--- src/rtl/pt2272_decoder_param.sv ---
// PT2262-style trinary frame receiver. Tick-sampled run-length pulse classification,
// parametrised address/data widths and repeat-match acceptance before publishing D.
module pt2272_decoder_param #(
    parameter int ADDR_TRITS  = 8,
    parameter int DATA_BITS   = 4,
    parameter int CLK_DIV     = 250,
    parameter int TOL         = 1,
    parameter int MATCH_COUNT = 2,
    parameter int LATCH       = 1,
    parameter int LOSS_TICKS  = 200
) (
    input  logic                    clk,
    input  logic                    reset,
    input  logic [2*ADDR_TRITS-1:0] A,
    input  logic                    cod_i,
    output logic [DATA_BITS-1:0]    D,
    output logic                    dv,
    output logic                    vt
);
    localparam int NSYM    = ADDR_TRITS + DATA_BITS;
    localparam int DIV_W   = (CLK_DIV > 1) ? $clog2(CLK_DIV) : 1;
    localparam int IDX_W   = $clog2(NSYM + 1);
    localparam int SYNC_LO = 100;

    typedef enum logic [1:0] {HUNT, RX, CHECK} state_t;

    function automatic logic [7:0] sat_inc(input logic [7:0] x);
        return (x == 8'hFF) ? x : x + 8'd1;
    endfunction

    function automatic logic in_win(input logic [7:0] x, input int c);
        int v;
        v = int'(x);
        return (v >= c - TOL) && (v <= c + TOL);
    endfunction

    // Stage p0/p1: two-flop synchroniser on the asynchronous code input
    logic cod_p0, cod_p1;
    always_ff @(posedge clk) begin
        if (reset) begin
            cod_p0 <= 1'b0;
            cod_p1 <= 1'b0;
        end else begin
            cod_p0 <= cod_i;
            cod_p1 <= cod_p0;
        end
    end

    logic [DIV_W-1:0] div_cnt;
    logic             tick;
    assign tick = (div_cnt == DIV_W'(CLK_DIV - 1));

    always_ff @(posedge clk) begin
        if (reset)     div_cnt <= '0;
        else if (tick) div_cnt <= '0;
        else           div_cnt <= div_cnt + DIV_W'(1);
    end

    // Tick stage: run-length measurement of the synchronised level
    logic       lvl;
    logic [7:0] hi_cnt, lo_cnt;
    logic       rise, fall, lo_step;
    assign rise    = tick &  cod_p1 & ~lvl;
    assign fall    = tick & ~cod_p1 &  lvl;
    assign lo_step = tick & ~cod_p1 & ~lvl;

    always_ff @(posedge clk) begin
        if (reset) begin
            lvl    <= 1'b0;
            hi_cnt <= '0;
            lo_cnt <= '0;
        end else if (tick) begin
            lvl <= cod_p1;
            if (rise) begin
                hi_cnt <= 8'd1;
                lo_cnt <= 8'd0;
            end else if (cod_p1) begin
                hi_cnt <= sat_inc(hi_cnt);
            end else if (fall) begin
                lo_cnt <= 8'd1;
            end else begin
                lo_cnt <= sat_inc(lo_cnt);
            end
        end
    end

    // A rising edge after a sync-length low opens a frame and is not a pulse
    logic pulse_ev, is_s, is_g, pulse_bad, sync_ev, loss_ev;
    assign pulse_ev  = rise && (lo_cnt < 8'(SYNC_LO));
    assign is_s      = in_win(hi_cnt, 4) && in_win(lo_cnt, 12);
    assign is_g      = in_win(hi_cnt, 12) && in_win(lo_cnt, 4);
    assign pulse_bad = ~is_s & ~is_g;
    assign sync_ev   = lo_step && (lo_cnt == 8'(SYNC_LO - 1)) && in_win(hi_cnt, 4);
    assign loss_ev   = lo_step && (lo_cnt == 8'(LOSS_TICKS - 1));

    state_t             state, state_nxt;
    logic [IDX_W-1:0]   sym_idx;
    logic               half, first_g;
    logic               abort, sym_done;
    logic [1:0]         sym_code;
    logic [2*ADDR_TRITS-1:0] rx_addr;
    logic [DATA_BITS-1:0]    rx_data;

    // Trit codes: 00 = 0, 01 = 1, 10 = F (short-long pair)
    assign sym_code = (first_g != is_g) ? 2'b10 : {1'b0, is_g};

    always_ff @(posedge clk) begin
        if (reset) state <= HUNT;
        else       state <= state_nxt;
    end

    always_comb begin
        state_nxt = state;
        abort     = 1'b0;
        sym_done  = 1'b0;
        case (state)
            HUNT: begin
                if (sync_ev) state_nxt = RX;
            end
            RX: begin
                if (sync_ev) begin
                    if (sym_idx == IDX_W'(NSYM) && !half) state_nxt = CHECK;
                    else                                   abort = 1'b1;
                end else if (pulse_ev) begin
                    if (pulse_bad || sym_idx == IDX_W'(NSYM))              abort = 1'b1;
                    else if (half && first_g && !is_g)                      abort = 1'b1;
                    else if (half && sym_idx >= IDX_W'(ADDR_TRITS) && first_g != is_g)
                                                                            abort = 1'b1;
                    else if (half)                                          sym_done = 1'b1;
                end
            end
            CHECK:   state_nxt = RX;
            default: state_nxt = HUNT;
        endcase
        if (loss_ev) abort = 1'b1;
        if (abort)   state_nxt = HUNT;
    end

    always_ff @(posedge clk) begin
        if (reset) begin
            sym_idx <= '0;
            half    <= 1'b0;
        end else if (state != RX) begin
            sym_idx <= '0;
            half    <= 1'b0;
        end else if (pulse_ev) begin
            half <= ~half;
            if (sym_done) sym_idx <= sym_idx + IDX_W'(1);
        end
    end

    // Address trits fill from trit 0; data arrives MSB first
    always_ff @(posedge clk) begin
        if (pulse_ev && !half) first_g <= is_g;
        for (int i = 0; i < ADDR_TRITS; i++)
            if (sym_done && int'(sym_idx) == i) rx_addr[2*i +: 2] <= sym_code;
        for (int j = 0; j < DATA_BITS; j++)
            if (sym_done && int'(sym_idx) == NSYM - 1 - j) rx_data[j] <= is_g;
    end

    logic addr_ok;
    always_comb begin
        addr_ok = 1'b1;
        for (int i = 0; i < ADDR_TRITS; i++)
            if (rx_addr[2*i +: 2] != (A[2*i+1] ? 2'b10 : {1'b0, A[2*i]}))
                addr_ok = 1'b0;
    end

    // CHECK stage: repeat-match acceptance and output update
    logic [2:0]           mcnt, mcnt_inc;
    logic [DATA_BITS-1:0] cand;
    assign mcnt_inc = (mcnt < 3'(MATCH_COUNT)) ? mcnt + 3'd1 : mcnt;

    always_ff @(posedge clk) begin
        if (reset) begin
            D    <= '0;
            dv   <= 1'b0;
            vt   <= 1'b0;
            mcnt <= '0;
            cand <= '0;
        end else begin
            dv <= 1'b0;
            if (abort) begin
                mcnt <= '0;
                vt   <= 1'b0;
                if (LATCH == 0) D <= '0;
            end else if (state == CHECK) begin
                if (!addr_ok) begin
                    mcnt <= '0;
                    vt   <= 1'b0;
                    if (LATCH == 0) D <= '0;
                end else if (rx_data == cand) begin
                    mcnt <= mcnt_inc;
                    if (mcnt_inc == 3'(MATCH_COUNT) && mcnt != 3'(MATCH_COUNT)) begin
                        D  <= cand;
                        dv <= 1'b1;
                        vt <= 1'b1;
                    end
                end else begin
                    cand <= rx_data;
                    mcnt <= 3'd1;
                    if (MATCH_COUNT == 1) begin
                        D  <= rx_data;
                        dv <= 1'b1;
                        vt <= 1'b1;
                    end else begin
                        vt <= 1'b0;
                        if (LATCH == 0) D <= '0;
                    end
                end
            end
        end
    end
endmodule
--- config.mk ---
export PLATFORM = ihp-sg13g2
export DESIGN_NAME = pt2272_decoder_param
export DESIGN_NICKNAME = d
export VERILOG_FILES = /design/src/rtl/pt2272_decoder_param.sv
export SDC_FILE = /design/constraint.sdc
export NUM_CORES = 1
export LEC_CHECK = 0
export ABC_CLOCK_PERIOD_IN_PS = 1510
export BUFFER_PORTS_ARGS = -buffer_cell sg13g2_buf_2
export CAP_MARGIN = 20
export CORE_MARGIN = 30
export CORE_UTILIZATION = 55
export DETAILED_ROUTE_END_ITERATION = 8
export GPL_TIMING_DRIVEN = 0
export PLACE_DENSITY = 0.85
export SKIP_CTS_REPAIR_TIMING = 1
export SYNTH_ARGS = -nofsm -noshare
export SYNTH_HDL_FRONTEND = slang
export SYNTH_SLANG_ARGS = --single-unit
--- constraint.sdc ---
create_clock -name clk -period 1.51 [get_ports clk]
set_input_delay 0.2265 -clock clk [delete_from_list [all_inputs] [get_ports clk]]
set_output_delay 0.2265 -clock clk [all_outputs]
set_load 0.03 [all_outputs]
==> results of run 1 <==
worst max path at each step:
| stage | end | slack [ns] | depth (start not counted) |
|---|---|---|---|
| floorplan | rx_data[1]$_DFFE_PP_ | 0.004 | 9 |
| global placement | rx_addr[11]$_DFFE_PP_ | -0.23 | 7 |
| detailed placement | rx_data[0]$_DFFE_PP_ | -0.57 | 10 |
| CTS | rx_data[1]$_DFFE_PP_ | -0.60 | 10 |
| global route | rx_data[1]$_DFFE_PP_ | -0.29 | 11 |
| finish | rx_data[0]$_DFFE_PP_ | -0.21 | 11 |
synth_stat cells, types with 2 or more instances:
cell type,instances
a21o_1,3
a21oi_1,24
and2_1,14
and3_1,3
and4_1,9
buf_1,22
buf_2,2
buf_8,2
dfrbpq_1,68
inv_1,15
mux2_1,26
nand2_1,15
nand2b_1,12
nand3_1,12
nand3b_1,5
nand4_1,15
nor2_1,40
nor2b_1,16
nor3_1,22
nor4_1,7
nor4_2,2
o21ai_1,17
or2_1,6
or3_1,5
or4_1,7
xnor2_1,25
xor2_1,13
cell usage in the layout (no fill, tap or decap), drive strengths merged, types with 15 or more instances in the layout:
cell | netlist | final
buf | 27 | 94
tiehi | 1 | 68
dfrbpq | 68 | 68
nor2 | 40 | 40
inv | 15 | 27
mux2 | 26 | 26
xnor2 | 25 | 25
a21oi | 24 | 24
nor3 | 22 | 22
o21ai | 17 | 17
nor2b | 16 | 16
nand2 | 15 | 15
nand4 | 15 | 15
worst max-delay path: cells and delay by family (launching register included):
kind | cells | cell delay, ns
flops | 1 | 0.20
buf+inv | 5 | 0.47
simple gates | 5 | 0.74
mux | 1 | 0.19
power by group through the flow:
| stage | Combinational, uW | Sequential [uW] | Clock [uW] |
|---|---|---|---|
| floorplan | 58.5 | 2470 | 0 |
| global placement | 85.8 | 2470 | 0 |
| detailed placement | 90.4 | 2470 | 0 |
| CTS | 90.9 | 2450 | 1360 |
| global route | 116 | 2450 | 1440 |
| finish | 103 | 2450 | 1340 |
flip-flops by register name (all words and copies together), names as in the netlist, 2 cells and up:
name,flops
cand,4
state,2
D,4
rx_addr,16
div_cnt,8
hi_cnt,8
sym_idx,4
lo_cnt,8
rx_data,4
mcnt,3
kinds of logic after synthesis:
| kind of cell | after synthesis | synth area share [%] |
|---|---|---|
| compound gates | 47 | 6.47 |
| flops | 68 | 47.9 |
| buf+inv | 42 | 4.62 |
| simple gates | 190 | 26.2 |
| other cells | 1 | 0.104 |
| xor+xnor | 38 | 7.93 |
| mux | 26 | 6.78 |
metal layers:
| layer | wire (microns) | vias to the layer above |
|---|---|---|
| Metal1 | - | 1694 |
| Metal2 | 7100 | 1537 |
| Metal3 | 5380 | 174 |
| Metal4 | 892 | 4 |
| Metal5 | 27 | - |
layout make-up:
cell class                      count  share of cell area (%)
Buffer                             21                    2.49
Clock buffer                       17                    4.55
Clock inverter                     12                   0.759
Inverter                           15                   0.949
Multi-Input combinational cell    301                    40.1
Sequential cell                    68                    38.9
Tie cell                           68                    5.73
Timing Repair Buffer               56                    6.47
through the flow:
stage | TNS [ns] | hold slack, ns
2_1_floorplan | 0 | 0.246
3_3_place_gp | -3.78 | 0.249
3_5_place_dp | -10.35 | 0.249
4_1_cts | -10.43 | 0.0306
5_1_grt | -5.24 | 0.00938
6_report | -2.86 | 0.0380
==> metrics, run 1 <==
Core Rows 29; static leakage 0.279 uW; Ant. Diodes 0; GRT overflow 0; Initial DRC Count 157; Yosys top cell area share 47.9%; CP max FO 8; combinational share of power 2.6%; status finished with violations; Seq/Total Area, Yosys 47.9%; area post-placement 7700 sq um; n_taps 0; DIE HEIGHT 172 microns; RR Startpoint div_cnt[1]$_SDFF_PP0_; fin util 70.2%; Hold Path Depth 2; Critical Path AT 1.94 ns; GRT busiest layer Metal2; CTS Root Cell buf_4; initial antenna violation count 0; critical path class flip-flop to flip-flop; final setup violating endpoints 24; Worst-Skew Late Latency 0.34 ns; layout cell share with drive strength beyond 1 16.1%; Sw Ratio 15.1%; via count 3409; total global-route track usage 5.87%; sequential share of power 62.9%; area of the multi-input gates 3450 sq um; Initial Util 56.7%; register area 3350 sq um; R2R setup slack -0.21 ns; Setup crit start kind flip-flop; slew margin rel. 89.0%; Area growth syn-to-layout 23.7%; routed wire length 13400 microns; Die Footprint 29700 sq um; Metal2 usage 15.1%; Final Hold Viols 0; Clock Skews 0.00595 ns; flops & latches, synth 68; HP Class input pin to flip-flop; Final Non-Filler Cells 558; WHS Endpoint cod_p0$_SDFF_PP0_; final setup margin -0.210 ns; cell type with the largest total area after synthesis dfrbpq_1; clock transition at the registers of the reported paths 0.03 ns; core area 12300 sq um; WL per Instance 24.0 microns; Setup crit end kind flip-flop; Hold Crit Start cod_i; failing checks max-fanout violations, negative setup slack; CP Cell Sequence nor2_1 > nand3_1 > buf_4 > nor4_2 > nand4_1 > buf_4 > buf_16 > buf_16 > buf_16 > nor3_2 > mux2_1; CTS tree built; slowest stage delay, CP 0.20 ns; Yosys warnings 1; FF-to-FF End rx_data[0]$_DFFE_PP_; Slew @ Worst Pin 0.276 ns; number of fill cells 561; min Tclk post-route 1.72 ns; cells after synthesis 412; Final nets 567; Syn Area/Cell 16.9 sq um; Synth Flop Type dfrbpq_1; Total Power 3890 uW; Top cell by count, worst path buf_16; cell area after layout 8610 sq um; Clock Tree Buf Depth 2; Clk pwr share 34.4%; Max Cap Viol 0; Syn Std Cell Area 6960 sq um; CP startpoint div_cnt[1]$_SDFF_PP0_; placed instance count 509; worst slack, placed -0.574 ns; CTS Buf Count 17; DRT Pass-1 Iters 4; max-fanout violation count 1; fmax 581 MHz; PD cells 452 nW/um^2; width of the die 172 microns; Metal3 usage 9.05%; Int Power 3310 uW; Crit-path slowest cell dfrbpq_1; I/O Buffers 23; ANT nets after route 0; R2R depth 11; unrepaired setup endpoints after global routing true; Slew Limit Fails 0; # H-tree levels 4; post-DP HPWL 9410 microns; post-route clock period utilization 114%; distinct cell type count after synthesis 32; clock sink total 68; CP required 1.73 ns; average via count per standard cell 6.11; Metal4 Usage GRT 0%; number of global-route vias before repair 3270; top post-synthesis cells by area dfrbpq_1 (48%), mux2_1 (6.8%), xnor2_1 (5.2%), nor2_1 (4.2%), a21oi_1 (3.1%); Max VDD drop 10.4 mV; DRC violations left 0; Boundary Pins 25; Net Sw Power 586 uW; Placer Congestion 0.489; largest net degree at the start of global routing 17; first-pass GRT wire length 19600 microns
No activity file was read; power rests on OpenSTA's default activity.
==> run 2, diff against run 1 <==
--- a/config.mk
+++ b/config.mk
@@ -5,14 +5,14 @@
 export SDC_FILE = /design/constraint.sdc
 export NUM_CORES = 1
 export LEC_CHECK = 0
-export ABC_CLOCK_PERIOD_IN_PS = 1510
+export ABC_CLOCK_PERIOD_IN_PS = 2100
 export BUFFER_PORTS_ARGS = -buffer_cell sg13g2_buf_2
 export CAP_MARGIN = 20
 export CORE_MARGIN = 30
 export CORE_UTILIZATION = 55
 export DETAILED_ROUTE_END_ITERATION = 8
 export GPL_TIMING_DRIVEN = 0
-export PLACE_DENSITY = 0.85
+export PLACE_DENSITY = 0.82
 export SKIP_CTS_REPAIR_TIMING = 1
 export SYNTH_ARGS = -nofsm -noshare
 export SYNTH_HDL_FRONTEND = slang
==> constraint.sdc (replaced) <==
create_clock -name clk -period 2.1 [get_ports clk]
set_input_delay 0.315 -clock clk [delete_from_list [all_inputs] [get_ports clk]]
set_output_delay 0.315 -clock clk [all_outputs]
set_load 0.03 [all_outputs]
==> metrics, run 2 (same netlist as run 1, synthesis figures left out) <==
status finished with violations (unchanged); failing checks max-fanout violations (was max-fanout violations, negative setup slack); cell area after layout 8170 sq um (was 8610 sq um); slowest stage delay, CP 0.37 ns (was 0.20 ns); largest net degree at the start of global routing 17 (unchanged); Area growth syn-to-layout 17.5% (was 23.7%); most flop-heavy register rx_addr (unchanged); CTS tree built (unchanged); combinational share of power 2.4% (was 2.6%); final setup violating endpoints 0 (was 24); static leakage 0.291 uW (was 0.279 uW); CP required 2.32 ns (was 1.73 ns); clock sink total 68 (unchanged); unrepaired setup endpoints after global routing false (was true); Net Sw Power 410 uW (was 586 uW); CTS Root Cell buf_4 (unchanged); register area 3330 sq um (was 3350 sq um); # H-tree levels 4 (unchanged); Slew @ Worst Pin 0.385 ns (was 0.276 ns); HP Class input pin to flip-flop (unchanged); Boundary Pins 25 (unchanged); most frequent cells in the layout dfrbpq_1 (68), tiehi (68), nor2_1 (40) (was tiehi (68), dfrbpq_1 (58), buf_1 (40)); DIE HEIGHT 172 microns (unchanged); sequential share of power 63.3% (was 62.9%); worst slack, placed 0.118 ns (was -0.574 ns); Placer Congestion 0.490 (was 0.489); Core Rows 29 (unchanged); DRT Pass-1 Iters 4 (unchanged); Ant. Diodes 0 (unchanged); Initial Util 56.7% (unchanged); initial antenna violation count 0 (unchanged); Setup crit end kind flip-flop (unchanged); Sw Ratio 14.7% (was 15.1%); number of global-route vias before repair 3099 (was 3270); fmax 497 MHz (was 581 MHz); total global-route track usage 5.57% (was 5.87%); post-DP HPWL 8960 microns (was 9410 microns); area of the multi-input gates 3310 sq um (was 3450 sq um); min Tclk post-route 2.01 ns (was 1.72 ns); average via count per standard cell 5.72 (was 6.11); Int Power 2370 uW (was 3310 uW); CP Cell Sequence nand3b_1 > a221oi_1 > and4_1 > nand4_1 > buf_4 > buf_1 > buf_8 > buf_1 > nor3_2 > mux2_1 (was nor2_1 > nand3_1 > buf_4 > nor4_2 > nand4_1 > buf_4 > buf_16 > buf_16 > buf_16 > nor3_2 > mux2_1); PD cells 341 nW/um^2 (was 452 nW/um^2); Final nets 547 (was 567); Final Hold Viols 0 (unchanged); hold slack 0.132 ns (was 0.0380 ns); Initial DRC Count 163 (was 157); max reg flops 16 (unchanged); critical path class flip-flop to flip-flop (unchanged); layout cell share with drive strength beyond 1 9.29% (was 16.1%); n_taps 0 (unchanged); Top cell by count, worst path buf_1 (was buf_16); final setup margin 0.0893 ns (was -0.210 ns); core area 12300 sq um (unchanged); Max Cap Viol 0 (unchanged); Die Footprint 29700 sq um (unchanged); WL per Instance 21.3 microns (was 24.0 microns); max-fanout violation count 1 (unchanged); slew margin rel. 84.6% (was 89.0%); width of the die 172 microns (unchanged); CTS Buf Count 17 (unchanged); ANT nets after route 0 (unchanged); DRC violations left 0 (unchanged); Worst-Skew Late Latency 0.33 ns (was 0.34 ns); Slew Limit Fails 0 (unchanged); GRT overflow 0 (unchanged); Setup crit start kind flip-flop (unchanged); setup TNS 0 ns (was -2.86 ns); Clk pwr share 34.4% (about the same); post-route clock period utilization 95.7% (was 114%); Crit-path slowest cell a221oi_1 (was dfrbpq_1); CP max FO 8 (unchanged); Clock Skews 0.00444 ns (was 0.00595 ns); via count 3079 (was 3409); routed wire length 11500 microns (was 13400 microns); number of fill cells 619 (was 561); Clock Tree Buf Depth 2 (unchanged); Critical Path AT 2.23 ns (was 1.94 ns); first-pass GRT wire length 18600 microns (was 19600 microns); area post-placement 7700 sq um (unchanged); Max VDD drop 3.87 mV (was 10.4 mV); I/O Buffers 23 (unchanged); clock transition at the registers of the reported paths 0.03 ns (about the same)
## run 2: cell type report
| cell class | instances | share of cell area (%) |
|---|---|---|
| multi-input combinational | 301 | 40.5 |
| buffer | 27 | 2.93 |
| tie | 68 | 6.04 |
| sequential | 68 | 40.8 |
| clock inverter | 12 | 0.799 |
| inverter | 15 | 0.999 |
| timing repair buffer | 30 | 3.17 |
| clock buffer | 17 | 4.79 |
## run 2: layer usage
metal	global-route usage (%)	vias to the layer above	wire length, microns	part of all wire, %
Metal4	0	6	217	1.9
Metal2	14.1	1355	6240	54
Metal1	-	1655	-	-
Metal3	8.79	63	5010	44
Metal5	0	-	15	0.13
## run 2: path summary, 6_finish.rpt
| path | slack, ns | cells past startpoint | endpoint | startpoint |
|---|---|---|---|---|
| max | 0.09 | 10 | rx_data[0]$_DFFE_PP_ | hi_cnt[1]$_SDFFE_PP0P_ |
| min reg2reg | 0.26 | 1 | cod_p1$_SDFF_PP0_ | cod_p0$_SDFF_PP0_ |
| max reg2reg | 0.09 | 10 | rx_data[0]$_DFFE_PP_ | hi_cnt[1]$_SDFFE_PP0P_ |
| min | 0.13 | 2 | cod_p0$_SDFF_PP0_ | cod_i |
## run 2: worst max-delay path, delay by kind of cell, from the launching register on
family | cells | cell delay (ns)
DFF | 1 | 0.23
buffers and inverters | 4 | 0.51
muxes | 1 | 0.18
and+or+nand+nor | 4 | 0.61
AOI/OAI and AO/OA | 1 | 0.37
## run 2: power by group through the flow
stage	Sequential, uW	Clock, uW	Combinational, uW
5_1_grt	1760	1030	74.4
3_3_place_gp	1780	0	61.5
3_5_place_dp	1780	0	63.5
4_1_cts	1760	977	63.7
6_report	1760	956	65.7
2_1_floorplan	1780	0	42.1
## run 2: metrics by stage
| stage | util, % | total power (uW) | instances |
|---|---|---|---|
| after global placement | 62.4 | 1840 | 502 |
| final | 66.7 | 2780 | 538 |
| after detailed placement | 62.8 | 1840 | 509 |
| after global routing | 66.7 | 2870 | 538 |
| after floorplan | - | 1820 | 479 |
| after CTS | 66.6 | 2800 | 538 |
==> run 3, diff against run 2 <==
--- a/config.mk
+++ b/config.mk
@@ -10,9 +10,11 @@
 export CAP_MARGIN = 20
 export CORE_MARGIN = 30
 export CORE_UTILIZATION = 55
+export CTS_BUF_LIST = sg13g2_buf_8
 export DETAILED_ROUTE_END_ITERATION = 8
 export GPL_TIMING_DRIVEN = 0
 export PLACE_DENSITY = 0.82
+export RECOVER_POWER = 100
 export SKIP_CTS_REPAIR_TIMING = 1
 export SYNTH_ARGS = -nofsm -noshare
 export SYNTH_HDL_FRONTEND = slang
==> metrics, run 3 (same netlist as run 1, synthesis figures left out) <==
Metal3 WL post-DR 4930 microns (was 5010 microns); initial antenna violation count 0 (unchanged); layout cell share with drive strength beyond 1 8.18% (was 9.29%); Slew @ Worst Pin 0.379 ns (was 0.385 ns); Area growth syn-to-layout 17.3% (was 17.5%); post-DP HPWL 8960 microns (unchanged); Placer Congestion 0.490 (unchanged); Final Hold Viols 0 (unchanged); Top cell by count, worst path buf_2 (was buf_1); hold slack 0.241 ns (was 0.132 ns); max reg flops 16 (unchanged); width of the die 172 microns (unchanged); Setup crit end kind flip-flop (unchanged); Critical Path AT 2.06 ns (was 2.23 ns); Metal4 WL 263 microns (was 217 microns); CTS Root Cell buf_8 (was buf_4); CP required 2.21 ns (was 2.32 ns); static leakage 0.292 uW (was 0.291 uW); core area 12300 sq um (unchanged); number of global-route vias before repair 3096 (was 3099); wl on Metal2 6210 microns (was 6240 microns); HP Class input pin to flip-flop (unchanged); Clock Tree Buf Depth 2 (unchanged); most frequent cells in the layout dfrbpq_1 (68), tiehi (68), nor2_1 (40) (unchanged); DRC violations left 0 (unchanged); DRT Pass-1 Iters 4 (unchanged); final setup violating endpoints 0 (unchanged); first-pass GRT wire length 18600 microns (unchanged); # H-tree levels 4 (unchanged); CTS tree built (unchanged); clock sink total 68 (unchanged); Max VDD drop 3.74 mV (was 3.87 mV); Ant. Diodes 0 (unchanged); via count 3067 (was 3079); critical path class flip-flop to flip-flop (unchanged); Boundary Pins 25 (unchanged); number of fill cells 619 (unchanged); DIE HEIGHT 172 microns (unchanged); average via count per standard cell 5.70 (was 5.72); Worst-Skew Late Latency 0.22 ns (was 0.33 ns); Die Footprint 29700 sq um (unchanged); Core Rows 29 (unchanged); I/O Buffers 23 (unchanged); Final nets 547 (unchanged); total global-route track usage 5.58% (was 5.57%); Initial DRC Count 164 (was 163); ANT nets after route 0 (unchanged); CP Cell Sequence and4_1 > buf_2 > nand3_1 > buf_2 > nor4_2 > nand4_1 > buf_4 > buf_1 > buf_8 > buf_2 > nor3_2 > mux2_1 (was nand3b_1 > a221oi_1 > and4_1 > nand4_1 > buf_4 > buf_1 > buf_8 > buf_1 > nor3_2 > mux2_1); unrepaired setup endpoints after global routing false (unchanged); Clock Skews 0.00475 ns (was 0.00444 ns); setup TNS 0 ns (unchanged); clock transition at the registers of the reported paths 0.03 ns (about the same); most flop-heavy register rx_addr (unchanged); fmax 511 MHz (was 497 MHz); routed wire length 11400 microns (was 11500 microns); CP max FO 8 (unchanged); Max Cap Viol 0 (unchanged); post-route clock period utilization 93.2% (was 95.7%); Crit-path slowest cell dfrbpq_1 (was a221oi_1); CTS Buf Count 17 (unchanged); fin util 66.6% (was 66.7%); n_taps 0 (unchanged); slowest stage delay, CP 0.22 ns (was 0.37 ns); slew margin rel. 84.9% (was 84.6%); failing checks max-fanout violations (unchanged); min Tclk post-route 1.96 ns (was 2.01 ns); Initial Util 56.7% (unchanged); Slew Limit Fails 0 (unchanged); status finished with violations (unchanged); PD cells 343 nW/um^2 (was 341 nW/um^2); WL per Instance 21.3 microns (about the same); Setup crit start kind flip-flop (unchanged); max-fanout violation count 1 (unchanged); GRT overflow 0 (unchanged); largest net degree at the start of global routing 17 (unchanged)
[run 3: cell types whose count changed in the layout (fill, tap and decap cells not counted)]
cell	before	now
nor4_2	2	1
nor4_1	7	8
buf_4	2	1
buf_2	25	20
buf_8	18	19
buf_1	29	34
[run 3: layout make-up]
class	instances	area (sq um)	area share (%)
repair buffers	30	250	3.07
clock inverters	12	65.3	0.800
clock buffers	17	401	4.91
plain buffers	27	240	2.93
multi-input cells	301	3300	40.4
inverters	15	81.6	1.00
flip-flops and latches	68	3330	40.8
tie cells	68	494	6.05
[run 3: per-layer routing]
| layer | GRT usage (%) | vias up | part of all wire, % |
|---|---|---|---|
| Metal5 | 0 | - | 0.31 |
| Metal1 | - | 1659 | - |
| Metal2 | 14.3 | 1342 | 54 |
| Metal4 | 0 | 5 | 2.3 |
| Metal3 | 8.64 | 61 | 43 |
[run 3: through the flow]
stage                     cell area, sq um  cells  setup slack [ns]  power, uW
after floorplan                       7440    479             0.583       1820
after global placement                7650    502             0.394       1840
after detailed placement              7700    509             0.118       1840
after CTS                             8170    538            0.0740       2820
after global routing                  8160    538            0.0447       2880
final                                 8160    538             0.144       2800
[run 3: final timing paths]
check / slack (ns) / end / startpoint / cells after the start
max: 0.14 / rx_data[0]$_DFFE_PP_ / div_cnt[4]$_SDFF_PP0_ / 12
min: 0.24 / cod_p0$_SDFF_PP0_ / cod_i / 2
max reg2reg: 0.14 / rx_data[0]$_DFFE_PP_ / div_cnt[4]$_SDFF_PP0_ / 12
min reg2reg: 0.26 / cod_p1$_SDFF_PP0_ / cod_p0$_SDFF_PP0_ / 1
[run 3: power breakdown]
group | switching (uW) | total (uW) | internal (uW)
logic | 41.5 | 65.9 | 24.4
clock network | 362 | 967 | 605
registers | 3.35 | 1760 | 1760
[run 3: critical path: cells and delay by family, from the launching register on]
family | cells | cell delay (ns)
buffers and inverters | 6 | 0.73
flip-flops | 1 | 0.22
multiplexers | 1 | 0.18
AND/OR/NAND/NOR | 5 | 0.72
